`config.mk`:
```
export PLATFORM = asap7
export DESIGN_NAME = wptr_full_gray
export DESIGN_NICKNAME = d
export VERILOG_FILES = /design/src/rtl/fifo_ptr_pkg.sv /design/src/rtl/gray2bin_comb.sv /design/src/rtl/wptr_full_gray.sv
export SDC_FILE = /design/constraint.sdc
export NUM_CORES = 1
export LEC_CHECK = 0
export ABC_AREA = 1
export BUFFER_PORTS_ARGS = -buffer_cell BUFx2_ASAP7_75t_R
export CAP_MARGIN = 10
export CELL_PAD_IN_SITES_DETAIL_PLACEMENT = 1
export CELL_PAD_IN_SITES_GLOBAL_PLACEMENT = 2
export CORE_MARGIN = 3
export CORE_UTILIZATION = 33
export CORNER = TC
export DETAILED_ROUTE_END_ITERATION = 8
export PLACE_DENSITY_LB_ADDON = 0.1
export SLEW_MARGIN = 40
export SYNTH_ARGS = -nofsm -noshare
export SYNTH_HDL_FRONTEND = slang
export SYNTH_SLANG_ARGS = --single-unit
```
`constraint.sdc`:
```
# times in ps, capacitances in fF
create_clock -name wclk -period 370 [get_ports wclk]
set_input_delay 55.5 -clock wclk [delete_from_list [all_inputs] [get_ports wclk]]
set_output_delay 55.5 -clock wclk [all_outputs]
set_load 2 [all_outputs]
```
`src/rtl/fifo_ptr_pkg.sv`:
```
// Shared pointer helpers for the async FIFO write/read pointer blocks.
// Functions operate on PTR_MAXW-bit values; narrower pointers are zero-extended.
package fifo_ptr_pkg;

   localparam int unsigned PTR_MAXW = 17;

   typedef logic [PTR_MAXW-1:0] ptr_t;

   function automatic int unsigned fifo_depth(input int unsigned asize);
      return 32'd1 << asize;
   endfunction

   function automatic ptr_t bin2gray(input ptr_t b);
      return b ^ (b >> 1);
   endfunction

   // Leading zeros from zero-extension leave the prefix XOR unaffected.
   function automatic ptr_t gray2bin(input ptr_t g);
      ptr_t b;
      b[PTR_MAXW-1] = g[PTR_MAXW-1];
      for (int i = PTR_MAXW-2; i >= 0; i--)
         b[i] = b[i+1] ^ g[i];
      return b;
   endfunction

endpackage

```
`src/rtl/gray2bin_comb.sv`:
```
// Combinational Gray-to-binary converter of width W.
// Shared by the write- and read-side pointer blocks.
module gray2bin_comb #(
   parameter int W = 5
) (
   input  logic [W-1:0] gray_i,
   output logic [W-1:0] bin_o
);

   for (genvar i = 0; i < W; i++) begin : g_bit
      assign bin_o[i] = ^gray_i[W-1:i];
   end

endmodule

```
`src/rtl/wptr_full_gray.sv`:
```
// Write-side pointer/flag controller: binary counter, registered Gray pointer, full/almost-full/level.
// Define WPTR_OVF_EN to add the sticky overflow flag (wovf_o) and its clear (wovf_clr_i).
module wptr_full_gray
   import fifo_ptr_pkg::*;
#(
   parameter int ASIZE        = 4,
   parameter int AFULL_MARGIN = 2
) (
   input  logic             wclk,
   input  logic             wrst_n,
   input  logic             w_en_i,
   input  logic [ASIZE:0]   wq2_rptr_i,
`ifdef WPTR_OVF_EN
   input  logic             wovf_clr_i,
   output logic             wovf_o,
`endif
   output logic [ASIZE-1:0] waddr_o,
   output logic [ASIZE:0]   wptr_o,
   output logic             wfull_o,
   output logic             walmost_full_o,
   output logic [ASIZE:0]   wlevel_o
);

   localparam int unsigned        DEPTH    = fifo_depth(ASIZE);
   localparam logic [ASIZE+1:0]   DEPTH_W  = (ASIZE+2)'(DEPTH);
   localparam logic [ASIZE+1:0]   MARGIN_W = (ASIZE+2)'(AFULL_MARGIN);

   logic [ASIZE:0]   wbin_q, wbin_d;
   logic [ASIZE:0]   wptr_q, wptr_d;
   logic [ASIZE:0]   level_q, level_d;
   logic             wfull_q, wfull_d;
   logic             afull_q, afull_d;
   logic [ASIZE:0]   rbin;
   logic [ASIZE+1:0] free_slots;
   logic             winc;

   gray2bin_comb #(.W(ASIZE+1)) u_rptr_g2b (
      .gray_i (wq2_rptr_i),
      .bin_o  (rbin)
   );

   always_comb begin
      winc       = w_en_i & ~wfull_q;
      wbin_d     = wbin_q + {{ASIZE{1'b0}}, winc};
      wptr_d     = (wbin_d >> 1) ^ wbin_d;
      // Full when the pointers differ only in the two MSBs (one lap apart).
      wfull_d    = (wptr_d == {~wq2_rptr_i[ASIZE:ASIZE-1], wq2_rptr_i[ASIZE-2:0]});
      level_d    = wbin_d - rbin;
      free_slots = DEPTH_W - {1'b0, level_d};
      afull_d    = (free_slots <= MARGIN_W);
   end

   always_ff @(posedge wclk or negedge wrst_n) begin
      if (!wrst_n) begin
         wbin_q  <= '0;
         wptr_q  <= '0;
         level_q <= '0;
         wfull_q <= 1'b0;
         afull_q <= 1'b0;
      end else begin
         wbin_q  <= wbin_d;
         wptr_q  <= wptr_d;
         level_q <= level_d;
         wfull_q <= wfull_d;
         afull_q <= afull_d;
      end
   end

`ifdef WPTR_OVF_EN
   logic ovf_q, ovf_d;

   // Set has priority over clear.
   always_comb begin
      ovf_d = ovf_q;
      if (wovf_clr_i)
         ovf_d = 1'b0;
      if (w_en_i & wfull_q)
         ovf_d = 1'b1;
   end

   always_ff @(posedge wclk or negedge wrst_n) begin
      if (!wrst_n) ovf_q <= 1'b0;
      else         ovf_q <= ovf_d;
   end

   assign wovf_o = ovf_q;
`endif

   assign waddr_o        = wbin_q[ASIZE-1:0];
   assign wptr_o         = wptr_q;
   assign wfull_o        = wfull_q;
   assign walmost_full_o = afull_q;
   assign wlevel_o       = level_q;

endmodule

```
==> results of run 1 <==
## per-stage QoR
stage / total power, mW / instance area (um^2) / setup TNS [ps] / cells / worst slack, ps
floorplan: 0.350 / 18.0 / -70.3 / 135 / -36.0
global placement: 0.430 / 22.4 / -19.7 / 224 / -10.6
detailed placement: 0.433 / 22.4 / -32.4 / 224 / -17.4
CTS: 0.467 / 22.8 / 0 / 228 / 0.160
global route: 0.491 / 23.0 / -15.3 / 230 / -8.40
finish: 0.465 / 23.0 / 0 / 230 / 11.9
## worst max path at each step
stage             startpoint        endpoint  slack, ps  cells past startpoint
6_report             wfull_o  walmost_full_o         12                     13
5_1_grt              wfull_o  walmost_full_o         -8                     13
4_1_cts              wfull_o  walmost_full_o        0.2                     13
3_5_place_dp   wq2_rptr_i[3]  walmost_full_o        -17                     14
3_3_place_gp   wq2_rptr_i[3]  walmost_full_o        -11                     14
2_1_floorplan  wq2_rptr_i[4]  walmost_full_o        -36                     14
## cells by family after synthesis
kind of cell	after synthesis
flip-flops	16
other	1
AND/OR/NAND/NOR	38
buffers and inverters	30
adder cells (fa/ha/maj)	2
XOR/XNOR	15
AO/OA/AOI/OAI	18
## synthesized netlist by cell type
master,instances,area [um^2]
AND2x2_ASAP7_75t_R,2,0.175
AOI21x1_ASAP7_75t_R,8,0.933
BUFx3_ASAP7_75t_R,1,0.0875
BUFx6f_ASAP7_75t_R,1,0.146
DFFASRHQNx1_ASAP7_75t_R,16,6.07
FAx1_ASAP7_75t_R,2,0.408
INVx1_ASAP7_75t_R,24,1.05
INVx2_ASAP7_75t_R,3,0.175
INVx3_ASAP7_75t_R,1,0.0729
NAND2x1_ASAP7_75t_R,9,0.787
NAND2x2_ASAP7_75t_R,4,0.583
NAND3x1_ASAP7_75t_R,6,0.962
NAND3x2_ASAP7_75t_R,2,0.583
NOR2x1_ASAP7_75t_R,10,0.875
NOR2x2_ASAP7_75t_R,4,0.583
NOR3x1_ASAP7_75t_R,1,0.160
OAI21x1_ASAP7_75t_R,10,1.17
TIEHIx1_ASAP7_75t_R,1,0.0437
XNOR2x2_ASAP7_75t_R,1,0.160
XOR2x2_ASAP7_75t_R,14,2.25
## cell type report
class	count	share of cell area (%)
repair buffers	43	14.9
multi-input cells	73	41.9
clock buffers	4	1.71
flip-flops and latches	16	26.4
inverters	28	5.71
tie cells	16	3.05
well taps	50	6.35
## metal layers
layer / global-route usage (%) / up-vias / routed length (um)
M5: 1.02 / 0 / 10
M7: 0 / - / 0
M1: - / 453 / -
M6: 0 / 0 / 0
M3: 4.86 / 32 / 162
M4: 1.25 / 11 / 34
M2: 5.18 / 583 / 134
## state kept, by name (all words and copies together) (netlist names)
signal          cells
wfull_o             1
wptr_o              4
wbin_q              5
wlevel_o            5
walmost_full_o      1
## what timing repair did
item	4_1_cts	5_1_grt
setup buffers	0	2
gates resized for setup	0	1
endpoints found under the setup margin	1	2
gates cloned	0	0
pin swaps	4	5
## where the power goes
part / switching [mW] / internal [mW] / leakage (nW)
Sequential: 0.0175 / 0.0920 / 2.82
Combinational: 0.179 / 0.142 / 11.3
Clock: 0.0170 / 0.0174 / 0.443
Total: 0.214 / 0.252 / 14.6
## worst max-delay path, stage by stage, from the launching register on
cell and delay, ps:
DFFASRHQNx1_ASAP7_75t_R 74, NAND2x2_ASAP7_75t_R 25, XOR2x2_ASAP7_75t_R 33, INVx2_ASAP7_75t_R 10
OAI21x1_ASAP7_75t_R 16, FAx1_ASAP7_75t_R 30, INVx1_ASAP7_75t_R 19, FAx1_ASAP7_75t_R 48
INVx1_ASAP7_75t_R 23, AOI21x1_ASAP7_75t_R 15, NAND3x1_ASAP7_75t_R 15, NOR2x1_ASAP7_75t_R 17
NAND2x2_ASAP7_75t_R 20, NAND2x2_ASAP7_75t_R 9
==> results, run 1 <==
- The number of setup violations in the final report is 0.
- The adder and majority cell fraction of the synthesized area is 2.36%.
- Global routing finished with a remaining overflow of 0.
- Global routing used 2.53% of the available tracks across all layers.
- The net count of the finished layout is between 150 and 200.
- The worst register-to-register path ends at walmost_full_o.
- Summed over all cells, the static leakage comes to between 10 and 15 nW.
- The TritonCTS clock tree is done.
- VDD sags by at most about 3.6 mV.
- The number of remaining DRC errors is 0.
- In this run the tool buffered the top-level ports with 23 buffer cells.
- The kind of capture point of the worst setup path is a register.
- In this run the critical register-to-register path is launched from wfull_o.
- The worst setup path is of the register to register kind.
- The max-slew violation count is 0.
- The number of placement rows is 25.
- The first global-routing pass estimated 566 um of wire.
- The number of buffers on the longest clock path is 2.
- The violation count after the first detailed-route iteration is 13.
- The max-capacitance violation count is 0.
- The final worst hold slack is roughly 12 ps.
- The number of levels the H-tree was split into is 1.
- The routed via count divided by cell count is ~4.7.
- The first detailed-routing pass took 2 iterations.
- The combined area of all synthesized cells is between 15 and 20 um^2.
- The routed design has 342 um of wire.
- Setup repair after global routing could not meet its margin everywhere.
- The arrival time at the worst endpoint is 403 ps.
- Registers take 6.07 um^2.
- The die height is 13.2 um.
- Summing the areas of all and, or, nand and nor instances in the mapped netlist gives between 20% and 30% of the synthesized area.
- The worst path uses a little over nine tenths of the clock period.
- The synthesized netlist devotes 12.2% of its cell area to compound gates.
- The horizontal die dimension is 13.2 um.
- Timing would allow up to 2790 MHz.
- The number of endpoints with negative hold slack in the final report is 0.
- In this run the tightest slew margin relative to its limit is 76.4%.
- The fraction of synthesized cell area in xor and xnor cells is ~14%.
- The number of clock sinks seen by CTS is 16.
- The starting density of the core is 35.6%.
- The final critical delay including setup and external delays is between 300 and 400 ps.
- The final route contains 1079 vias.
- The placeable core area is 48.5 um^2.
- After synthesis, the largest family of logic cells by area is simple AND/OR/NAND/NOR gates.
- The maximum number of pins on one net before global-route repair is 17.
- Across the routed clock network, the largest skew measured is roughly 3.4 ps.
- The post-synthesis area per instance is between 0.1 and 0.15 um^2.
- Of all nets on the critical path, the largest fanout is 3.
- The multi-input combinational cells in the finished layout cover a total of 9.62 um^2.
- The weighted congestion reported at the end of routability-driven placement is between 0.4 and 0.5.
- The root buffer cell chosen for the clock tree is BUFx2_ASAP7_75t_R.
- The number of warnings reported in the yosys synthesis log is 1.
- The setup check on the worst reg-to-reg path leaves a slack of roughly 12 ps.
- The routed length per placed instance is 1.49 um.
- The remaining number of nets flagged by the antenna check after routing is 0.
- The run finished with clean final reports.
- The number of buffers added by the clock tree synthesis step is 3.
- Clock-pin slew was measured on the worst setup and hold paths at 30 ps.
- The register area share after synthesis is 35.1%.
- The detailed placer's ending HPWL is 310 um.
- The signed area change from the synthesized netlist to the final layout is 33.1%.
- The ratio of total power to cell area is 20300 mW/mm^2.
- After filler insertion, the fill cell instance count of the layout stands at roughly 350.
- For this run, the share of the core covered by cells in the final layout is a little under half.
- The number of different library cells used by synthesis comes to 20.
- After synthesis the netlist holds a flip-flop and latch count of 16.
- The number of global-route vias before repair is 1118.
- For the worst-skew pair, the clock arrives at the later sink with an insertion delay of 44 ps.
- The synthesized instance count is 120.
- The top cell types in the final layout, fill and taps aside, are BUFx2_ASAP7_75t_R (26), INVx1_ASAP7_75t_R (23), BUFx3_ASAP7_75t_R (20).
- The antenna diode instance count is 0.
- The leading cell type in the layout, fill and taps excluded is BUFx2_ASAP7_75t_R.
- The launching element type of the critical path is a register.
- The number of cells on the worst reg-to-reg path is 13.
- STA puts the critical path data required time at about 410 ps.
- The worst hold path belongs to the class input port to asynchronous set/reset pin.
- The area enclosed by the die boundary is 175 um^2.
- The transition at the pin with the smallest max-transition slack is 75.5 ps.
- The I/O pin count is 24.
- The ratio of cells with drive above 1 in the final layout is 43.9%.
- The quantity of hold-fixing buffers added after cts is 0.
No activity file was read; power rests on OpenSTA's default activity.
==> run 2: changes to the inputs <==
--- a/config.mk
+++ b/config.mk
@@ -7,3 +7,2 @@
 export LEC_CHECK = 0
-export ABC_AREA = 1
 export BUFFER_PORTS_ARGS = -buffer_cell BUFx2_ASAP7_75t_R
@@ -13,3 +12,3 @@
 export CORE_MARGIN = 3
-export CORE_UTILIZATION = 33
+export CORE_UTILIZATION = 32
 export CORNER = TC
@@ -17,3 +16,2 @@
 export PLACE_DENSITY_LB_ADDON = 0.1
-export SLEW_MARGIN = 40
 export SYNTH_ARGS = -nofsm -noshare
--- a/constraint.sdc
+++ b/constraint.sdc
@@ -4,2 +4,2 @@
 set_output_delay 55.5 -clock wclk [all_outputs]
-set_load 2 [all_outputs]
+set_load 5 [all_outputs]
==> results, run 2 <==
- The launching element type of the critical path is an input port.
- The run finished, with violations left.
- For this block, the via count after detailed routing is 919.
- The kind of critical path is input port to register.
- Before CTS, the worst setup slack after placement is -117 ps.
- The slowest stage of the critical path belongs to the cell FAx1_ASAP7_75t_R.
- Clock-pin slew was measured on the worst setup and hold paths at roughly 27 ps.
- The total routing usage reported by global routing is roughly 2.4%.
- The weighted congestion reported at the end of routability-driven placement is 0.466.
- The achievable frequency is 2350 MHz.
- The routed length per placed instance is roughly 1.4 um.
- The number of warnings reported in the yosys synthesis log is 1.
- The netlist uses 26 different library cells.
- The register area share after synthesis is 44.7%.
- The worst clock skew on the final layout is between 3 and 4 ps.
- The commonest cells after synthesis are INVx1_ASAP7_75t_R (21), DFFASRHQNx1_ASAP7_75t_R (16), XNOR2x2_ASAP7_75t_R (10).
- The signed area change from the synthesized netlist to the final layout is 45.5%.
- The latest clock arrival within the worst-skew pair is 44 ps.
- For the pin with the worst max-slew slack, the measured transition is 68.1 ps.
- The final reports fail on setup timing.
- In this run the number of H-tree levels came out at 1.
- The total of buffers placed on input and output ports is 23.
- In the routed layout, each cell is associated on average with a via count of 4.64.
- Across all setup checks in the final design, the least slack found is -55.0 ps.
- The analysis attributes to cell leakage a power of about 13 nW.
- The max-slew violation count is 0.
- The detail route stage leaves a number of antenna-violating nets equal to 0.
- The post-synthesis cell type with the largest combined area is DFFASRHQNx1_ASAP7_75t_R.
- The number of endpoints with negative hold slack in the final report is 0.
- The detailed router finished its first iteration with 10 violations.
- The horizontal die dimension is 12.5 um.
- The cell count of the worst reg-to-reg path is 13.
- The remaining global-route overflow is 0.
- For the worst setup path, the data arrival time is 453 ps.
- Dividing the final minimum period by the clock period gives 115%.
- The pre-antenna-repair detailed-routing pass consisted of 2 iterations.
- The number of setup violations in the final report is 3.
- After the flow finishes, the layout carries non-filler instances totaling just under 200.
- The number of buffers added by the clock tree synthesis step is 3.
- During I/O placement, the number of pins put on the boundary was 24.
- STA classifies the critical path endpoint as a register.
- The number of remaining DRC errors is 0.
- The design draws between 0.4 and 0.5 mW.
- The final critical delay including setup and external delays is around 430 ps.
- The cell sitting at the root of the clock tree is a BUFx2_ASAP7_75t_R.
- The top cell family by delay on the critical path is XOR/XNOR gates.
- In this run the tightest slew margin relative to its limit is 78.7%.
- No sink is reached through more buffers than the 2 on the longest clock path.
- Setup repair after global routing could not meet its margin everywhere.
- The final-stage net count is 163.
- The worst ir drop on vdd is roughly 5.7 mV.
- The most used flip-flop cell after synthesis is DFFASRHQNx1_ASAP7_75t_R.
- The number of buffers and inverters on the critical path is 2.
- The detailed placer's ending HPWL is roughly 260 um.
- Averaged over all synthesized cells, the footprint is 0.152 um^2.
- The ratio of total power to cell area is 24400 mW/mm^2.
- For this run, asynchronously set or reset flops after synthesis account for 100%.
- The number of global-route vias before repair is 923.
- Traced cell by cell, the critical path runs through BUFx12f -> XNOR2x2 -> XOR2x2 -> XOR2x2 -> XNOR2x1 -> NAND2x1 -> FAx1 -> BUFx3 -> NAND2x1 -> AO221x1 -> AND4x1 -> OA211x2 -> XNOR2x2 -> AND5x2 -> OR2x6.
- For flop-to-flop paths, the worst setup slack is -39 ps.
- The starting density of the core is around 34%.
- The worst register-to-register path ends at walmost_full_o.
- The max-capacitance violation count is 0.
- The maximum number of pins on one net before global-route repair is 17.
- The die covers about 160 um^2.
- In this run, synthesis produced a sequential element count of 16.
- The critical path's largest stage delay is 38 ps.
- The ratio of cells with drive above 1 in the final layout is 48.7%.
- The critical-path maximum fanout is 3.
- Summed over all layers, the routed wires come to 287 um.
- The number of clock sinks seen by CTS is 16.
- The min-delay analysis places its worst path in the category input port to asynchronous set/reset pin.
- The worst flop-to-flop path startpoint is wfull_o.
- The first global-routing pass estimated 460 um of wire.
- The required time at the endpoint of the critical path is 397 ps.
- After synthesis, the cell types taking the most area are DFFASRHQNx1_ASAP7_75t_R (45%), XNOR2x2_ASAP7_75t_R (12%), INVx1_ASAP7_75t_R (6.8%).
- The initialized floorplan defines 23 standard-cell rows.
- The combined area of all synthesized cells is 13.6 um^2.
- Including well taps, the total number of placed cells is 193.
- The die is 12.5 um tall.
- The area share of the largest cell type after synthesis is 44.7%.
- Setup total negative slack on the finished layout was measured at -126 ps.
- The library cell used most frequently in the layout, excluding fill and tap cells, is BUFx2_ASAP7_75t_R.
- TritonCTS built the clock tree.
- Counting every instance in the synthesized netlist gives 89.
- The tightest hold path in the finished design has a slack of approximately 13 ps.
- The placeable core area is roughly 40 um^2.
- The most frequently used cell type in the post-synthesis netlist is INVx1_ASAP7_75t_R.
- The library cells used most frequently in the layout, excluding fill and tap cells, are BUFx2_ASAP7_75t_R (24), BUFx3_ASAP7_75t_R (22), INVx1_ASAP7_75t_R (21).
- 0 antenna diodes ended up in the layout.
-- run 2: changes by cell type in the layout (fill, tap and decap cells not counted), sizes merged, moves of 7 or more --
cell,previous run,this run
NAND3,8,0
AOI21,8,1
OAI21,10,0
XNOR2,1,12
NOR2,14,3
XOR2,14,4
NAND2,13,5
-- run 2: through the flow --
step           utilization, %  instance area, um^2
3_3_place_gp             47.2                 19.0
3_5_place_dp             47.2                 19.0
5_1_grt                  49.0                 19.7
4_1_cts                  49.0                 19.7
2_1_floorplan               -                 14.2
6_report                 49.0                 19.7
-- run 2: worst max-delay path by stage --
| stage | from | end | slack, ps | cells past startpoint |
|---|---|---|---|---|
| 6_report | wq2_rptr_i[4] | walmost_full_o | -55 | 15 |
| 5_1_grt | wq2_rptr_i[4] | walmost_full_o | -65 | 16 |
| 4_1_cts | wq2_rptr_i[4] | walmost_full_o | -55 | 14 |
| 3_5_place_dp | wq2_rptr_i[4] | walmost_full_o | -117 | 14 |
| 3_3_place_gp | wq2_rptr_i[4] | walmost_full_o | -113 | 14 |
| 2_1_floorplan | wq2_rptr_i[3] | walmost_full_o | -111 | 13 |
-- run 2: layer usage --
metal	wire [um]	global-route usage (%)	up-vias
M1	-	-	369
M5	20	1.53	0
M4	32	1.35	14
M3	139	4.62	34
M7	0	0	-
M6	0	0	0
M2	94	4.37	502
-- run 2: power by group --
group          switching (mW)  leakage, nW  internal (mW)  total, mW
registers              0.0153         2.83         0.0928      0.108
clock network          0.0158        0.443         0.0174     0.0332
logic                   0.166         9.87          0.173      0.340
-- run 2: final cells by class --
type / instances / area (um^2)
timing repair buffer: 45 / 3.86
tie: 16 / 0.700
clock buffer: 4 / 0.394
multi-input combinational: 49 / 6.39
fill: 292 / 20.5
inverter: 22 / 0.977
tap: 46 / 1.34
sequential: 16 / 6.07
-- run 2: cells by family (layout without fill, tap and decap cells) --
kind of cell    after synthesis  count (layout)  share of synthesized area [%]
other cells                   1              16                          0.323
flops                        16              16                           44.7
buf+inv                      23              71                           7.85
simple gates                 22              22                           17.1
compound gates                9               9                           7.85
fa+ha+maj                     2               2                           3.01
xor+xnor                     16              16                           19.1
-- run 2: what timing repair did --
action	CTS	global route
hold buffers	0	0
pin swaps	15	0
gates resized for setup	7	0
setup endpoints to repair	4	4
setup buffers	1	0
==> run 3: changes to the inputs <==
- ABC_AREA: default -> 1
- BUFFER_PORTS_ARGS: -buffer_cell BUFx2_ASAP7_75t_R -> -buffer_cell BUFx4_ASAP7_75t_R
- CORE_ASPECT_RATIO: default -> 1.1
- CORE_UTILIZATION: 32 -> 33
==> results, run 3 (synthesis results as in run 1) <==
- The run finished with clean final reports.
- The share of total power in sequential cells is 21.0%.
- The analysis attributes to net switching a power of 0.246 mW.
- Of the available clock period, the critical path in the final layout requires approximately 99%.
- The worst clock skew on the final layout is 3.59 ps.
- Setup slack closes at between 4 and 5 ps.
- The achievable frequency is 2730 MHz.
- The tightest min-delay check is of the input port to asynchronous set/reset pin type.
- Wires add up to 341 um.
- The maximum number of pins on one net before global-route repair is 17.
- The detailed placer's ending HPWL is 316 um.
- The combinational power share is 72.7%.
- The total area of multi-input combinational cells is 9.62 um^2.
- The max-slew violation count was 0.
- The starting density of the core is 34.5%.
- The detailed router put a total of roughly 120 um of wire on M2.
- For this design the static power due to leakage is around 16 nW.
- Across the run, the number of max-cap violations was 0.
- The number of endpoints with negative hold slack in the final report is 0.
- The worst slack at placement is -25.2 ps.
- The number of remaining DRC errors is 0.
- Pin placement for this block handled 24 I/O pins.
- The critical path is of the register to register type.
- The critical path goes through NAND2x2 -> BUFx6f -> NOR2x2 -> XOR2x2 -> FAx1 -> INVx1 -> FAx1 -> INVx1 -> AOI21x1 -> NAND3x1 -> NOR2x1 -> NAND2x2 -> NAND2x2.
- The weighted congestion reported at the end of routability-driven placement is about 0.47.
- The clock root buffer master is BUFx2_ASAP7_75t_R.
- The M4 wire length is 35 um.
- The horizontal die dimension is 12.9 um.
- The remaining number of nets flagged by the antenna check after routing is 0.
- Global routing used 2.53% of the available tracks.
- The repair_antennas step left the layout with diodes totalling 0.
- The top cell family by delay on the critical path is simple AND/OR/NAND/NOR gates.
- Per report_power, the clock group accounts for ~6.4% of the total.
- The worst pin sits at a relative slew slack of 77.9%.
- The internal power contribution is 0.285 mW.
- In this run the power density over the cells is 21900 mW/mm^2.
- The placeable core area is ~50 um^2.
- After layout, the minimum clock period comes to 366 ps.
- The arrival time at the worst endpoint is 396 ps.
- Across the whole layout, storage elements account for just over 6 um^2.
- After global routing the overflow that remains totals 0.
- The latest clock arrival within the worst-skew pair is 44 ps.
- The die height is 13.6 um.
- In this run the cell area measured after placement is 23.5 um^2.
- In this run the number of H-tree levels came out at 1.
- In the routed layout, each cell is associated on average with a via count of 4.64.
- The signed area change from the synthesized netlist to the final layout is 40.5%.
- The cell at the slowest stage of the critical path is DFFASRHQNx1_ASAP7_75t_R.
- The switching power share of the total is 46.3%.
- Buffers inserted during clock tree synthesis total 3.
- In the final layout, the share of cells above drive strength 1 is 44.9%.
- The floorplan step defined a die boundary enclosing 175 um^2.
- Before antenna repair, the detailed router went through 2 iterations.
- Setup repair after global routing could not meet its margin everywhere.
- On the worst path, the slowest cell contributes a delay of 74 ps.
- The clock-pin transition on the worst setup and hold timing paths is just under 30 ps.
- The vias after detailed routing is approximately 1100.
- The TritonCTS clock tree is done.
- Once the clock tree was built, the resizer swapped 0 gates to a different size.
- After routing the design area is 24.2 um^2.
- The number of global-route vias before repair was 1177.
- The number of placement rows is 27.
- In this run, the number of DRC markers left after iteration 0 of detailed routing was 15.
- VDD sags by at most 3.04 mV.
- The detailed-routed wire length on M3 is 172 um.
- At the worst endpoint, the required time is 400 ps.
- Port buffering added 23 buffers.
- The first global-routing pass estimated approximately 550 um of wire.
- Counting along the longest clock path gives a buffer depth of 2.
- STA classifies the critical path startpoint as a register.
- The transition at the pin with the smallest max-transition slack is approximately 71 ps.
- The most repeated library cell on the critical path is NAND2x2_ASAP7_75t_R.
- The number of setup violations in the final report is 0.
- The fill cell total of the finished layout is 344.
- Together, buffers and inverters on the worst path number 3.
- The number of clock sinks seen by CTS is 16.
- Hold repair after CTS inserted 0 buffers.
- The final-stage net count is between 150 and 200.
- The library cells used most frequently in the layout, excluding fill and tap cells, are INVx1_ASAP7_75t_R (24), BUFx3_ASAP7_75t_R (24), BUFx4_ASAP7_75t_R (23).
- The critical-path maximum fanout is 3.
- Dividing the detail-routed wire length by the instance count gives 1.43 um.
- The worst setup path is captured at a register.
-- run 3: worst register-to-register path: stages, from the launching register on --
cell and delay [ps]:
DFFASRHQNx1_ASAP7_75t_R 74, NAND2x2_ASAP7_75t_R 20, BUFx6f_ASAP7_75t_R 20, NOR2x2_ASAP7_75t_R 9, XOR2x2_ASAP7_75t_R 42, FAx1_ASAP7_75t_R 23
INVx1_ASAP7_75t_R 19, FAx1_ASAP7_75t_R 48, INVx1_ASAP7_75t_R 24, AOI21x1_ASAP7_75t_R 20, NAND3x1_ASAP7_75t_R 13, NOR2x1_ASAP7_75t_R 17
NAND2x2_ASAP7_75t_R 14, NAND2x2_ASAP7_75t_R 11
-- run 3: metal layers --
metal / track usage [%] / share of wire [%]
M5: 1.25 / 4.7
M4: 1.30 / 10
M2: 4.48 / 34
M7: 0 / 0
M3: 5.28 / 50
M6: 0 / 0
-- run 3: power by group through the flow --
| stage | clock network, mW | registers, mW | logic [mW] |
|---|---|---|---|
| floorplan | 0 | 0.110 | 0.269 |
| global placement | 0 | 0.113 | 0.378 |
| detailed placement | 0 | 0.114 | 0.380 |
| CTS | 0.0343 | 0.112 | 0.394 |
| global route | 0.0358 | 0.113 | 0.408 |
| finish | 0.0339 | 0.111 | 0.387 |
-- run 3: area by class of cell --
| cell class | instances | area share, % |
|---|---|---|
| Multi-Input combinational cell | 73 | 39.7 |
| Sequential cell | 16 | 25.0 |
| Timing Repair Buffer | 48 | 18.9 |
| Tap cell | 54 | 6.49 |
| Inverter | 28 | 5.35 |
| Tie cell | 16 | 2.89 |
| Clock buffer | 4 | 1.62 |
-- run 3: what timing repair did --
item / 4_1_cts / 5_1_grt
gates cloned: 0 / 0
setup buffers: 3 / 0
endpoints found under the setup margin: 2 / 2
pin swaps: 4 / 1
hold endpoints to repair: 0 / 0
-- run 3: worst paths after layout --
path                                from              to  slack, ps  depth (start not counted)
max                              wfull_o  walmost_full_o          4                         13
min                               wrst_n       wptr_o[3]          9                          1
max reg2reg                      wfull_o  walmost_full_o          4                         13
min reg2reg                    wbin_q[4]       wptr_o[3]         86                          1
max in group asynchronous         wrst_n     wlevel_o[0]        342                          1
min in group wclk          wq2_rptr_i[0]     wlevel_o[0]         49                          4
-- run 3: per-stage QoR --
step | util [%] | hold WS (ps) | setup TNS (ps) | instances | total power, mW
6_report | 48.5 | 8.63 | 0 | 239 | 0.532
5_1_grt | 48.5 | 7.30 | -24.0 | 239 | 0.557
4_1_cts | 48.5 | 8.21 | 0 | 239 | 0.541
3_5_place_dp | 47.1 | 63.1 | -48.1 | 232 | 0.494
3_3_place_gp | 47.1 | 63.2 | -32.9 | 232 | 0.491
2_1_floorplan | - | 34.3 | -70.3 | 135 | 0.380
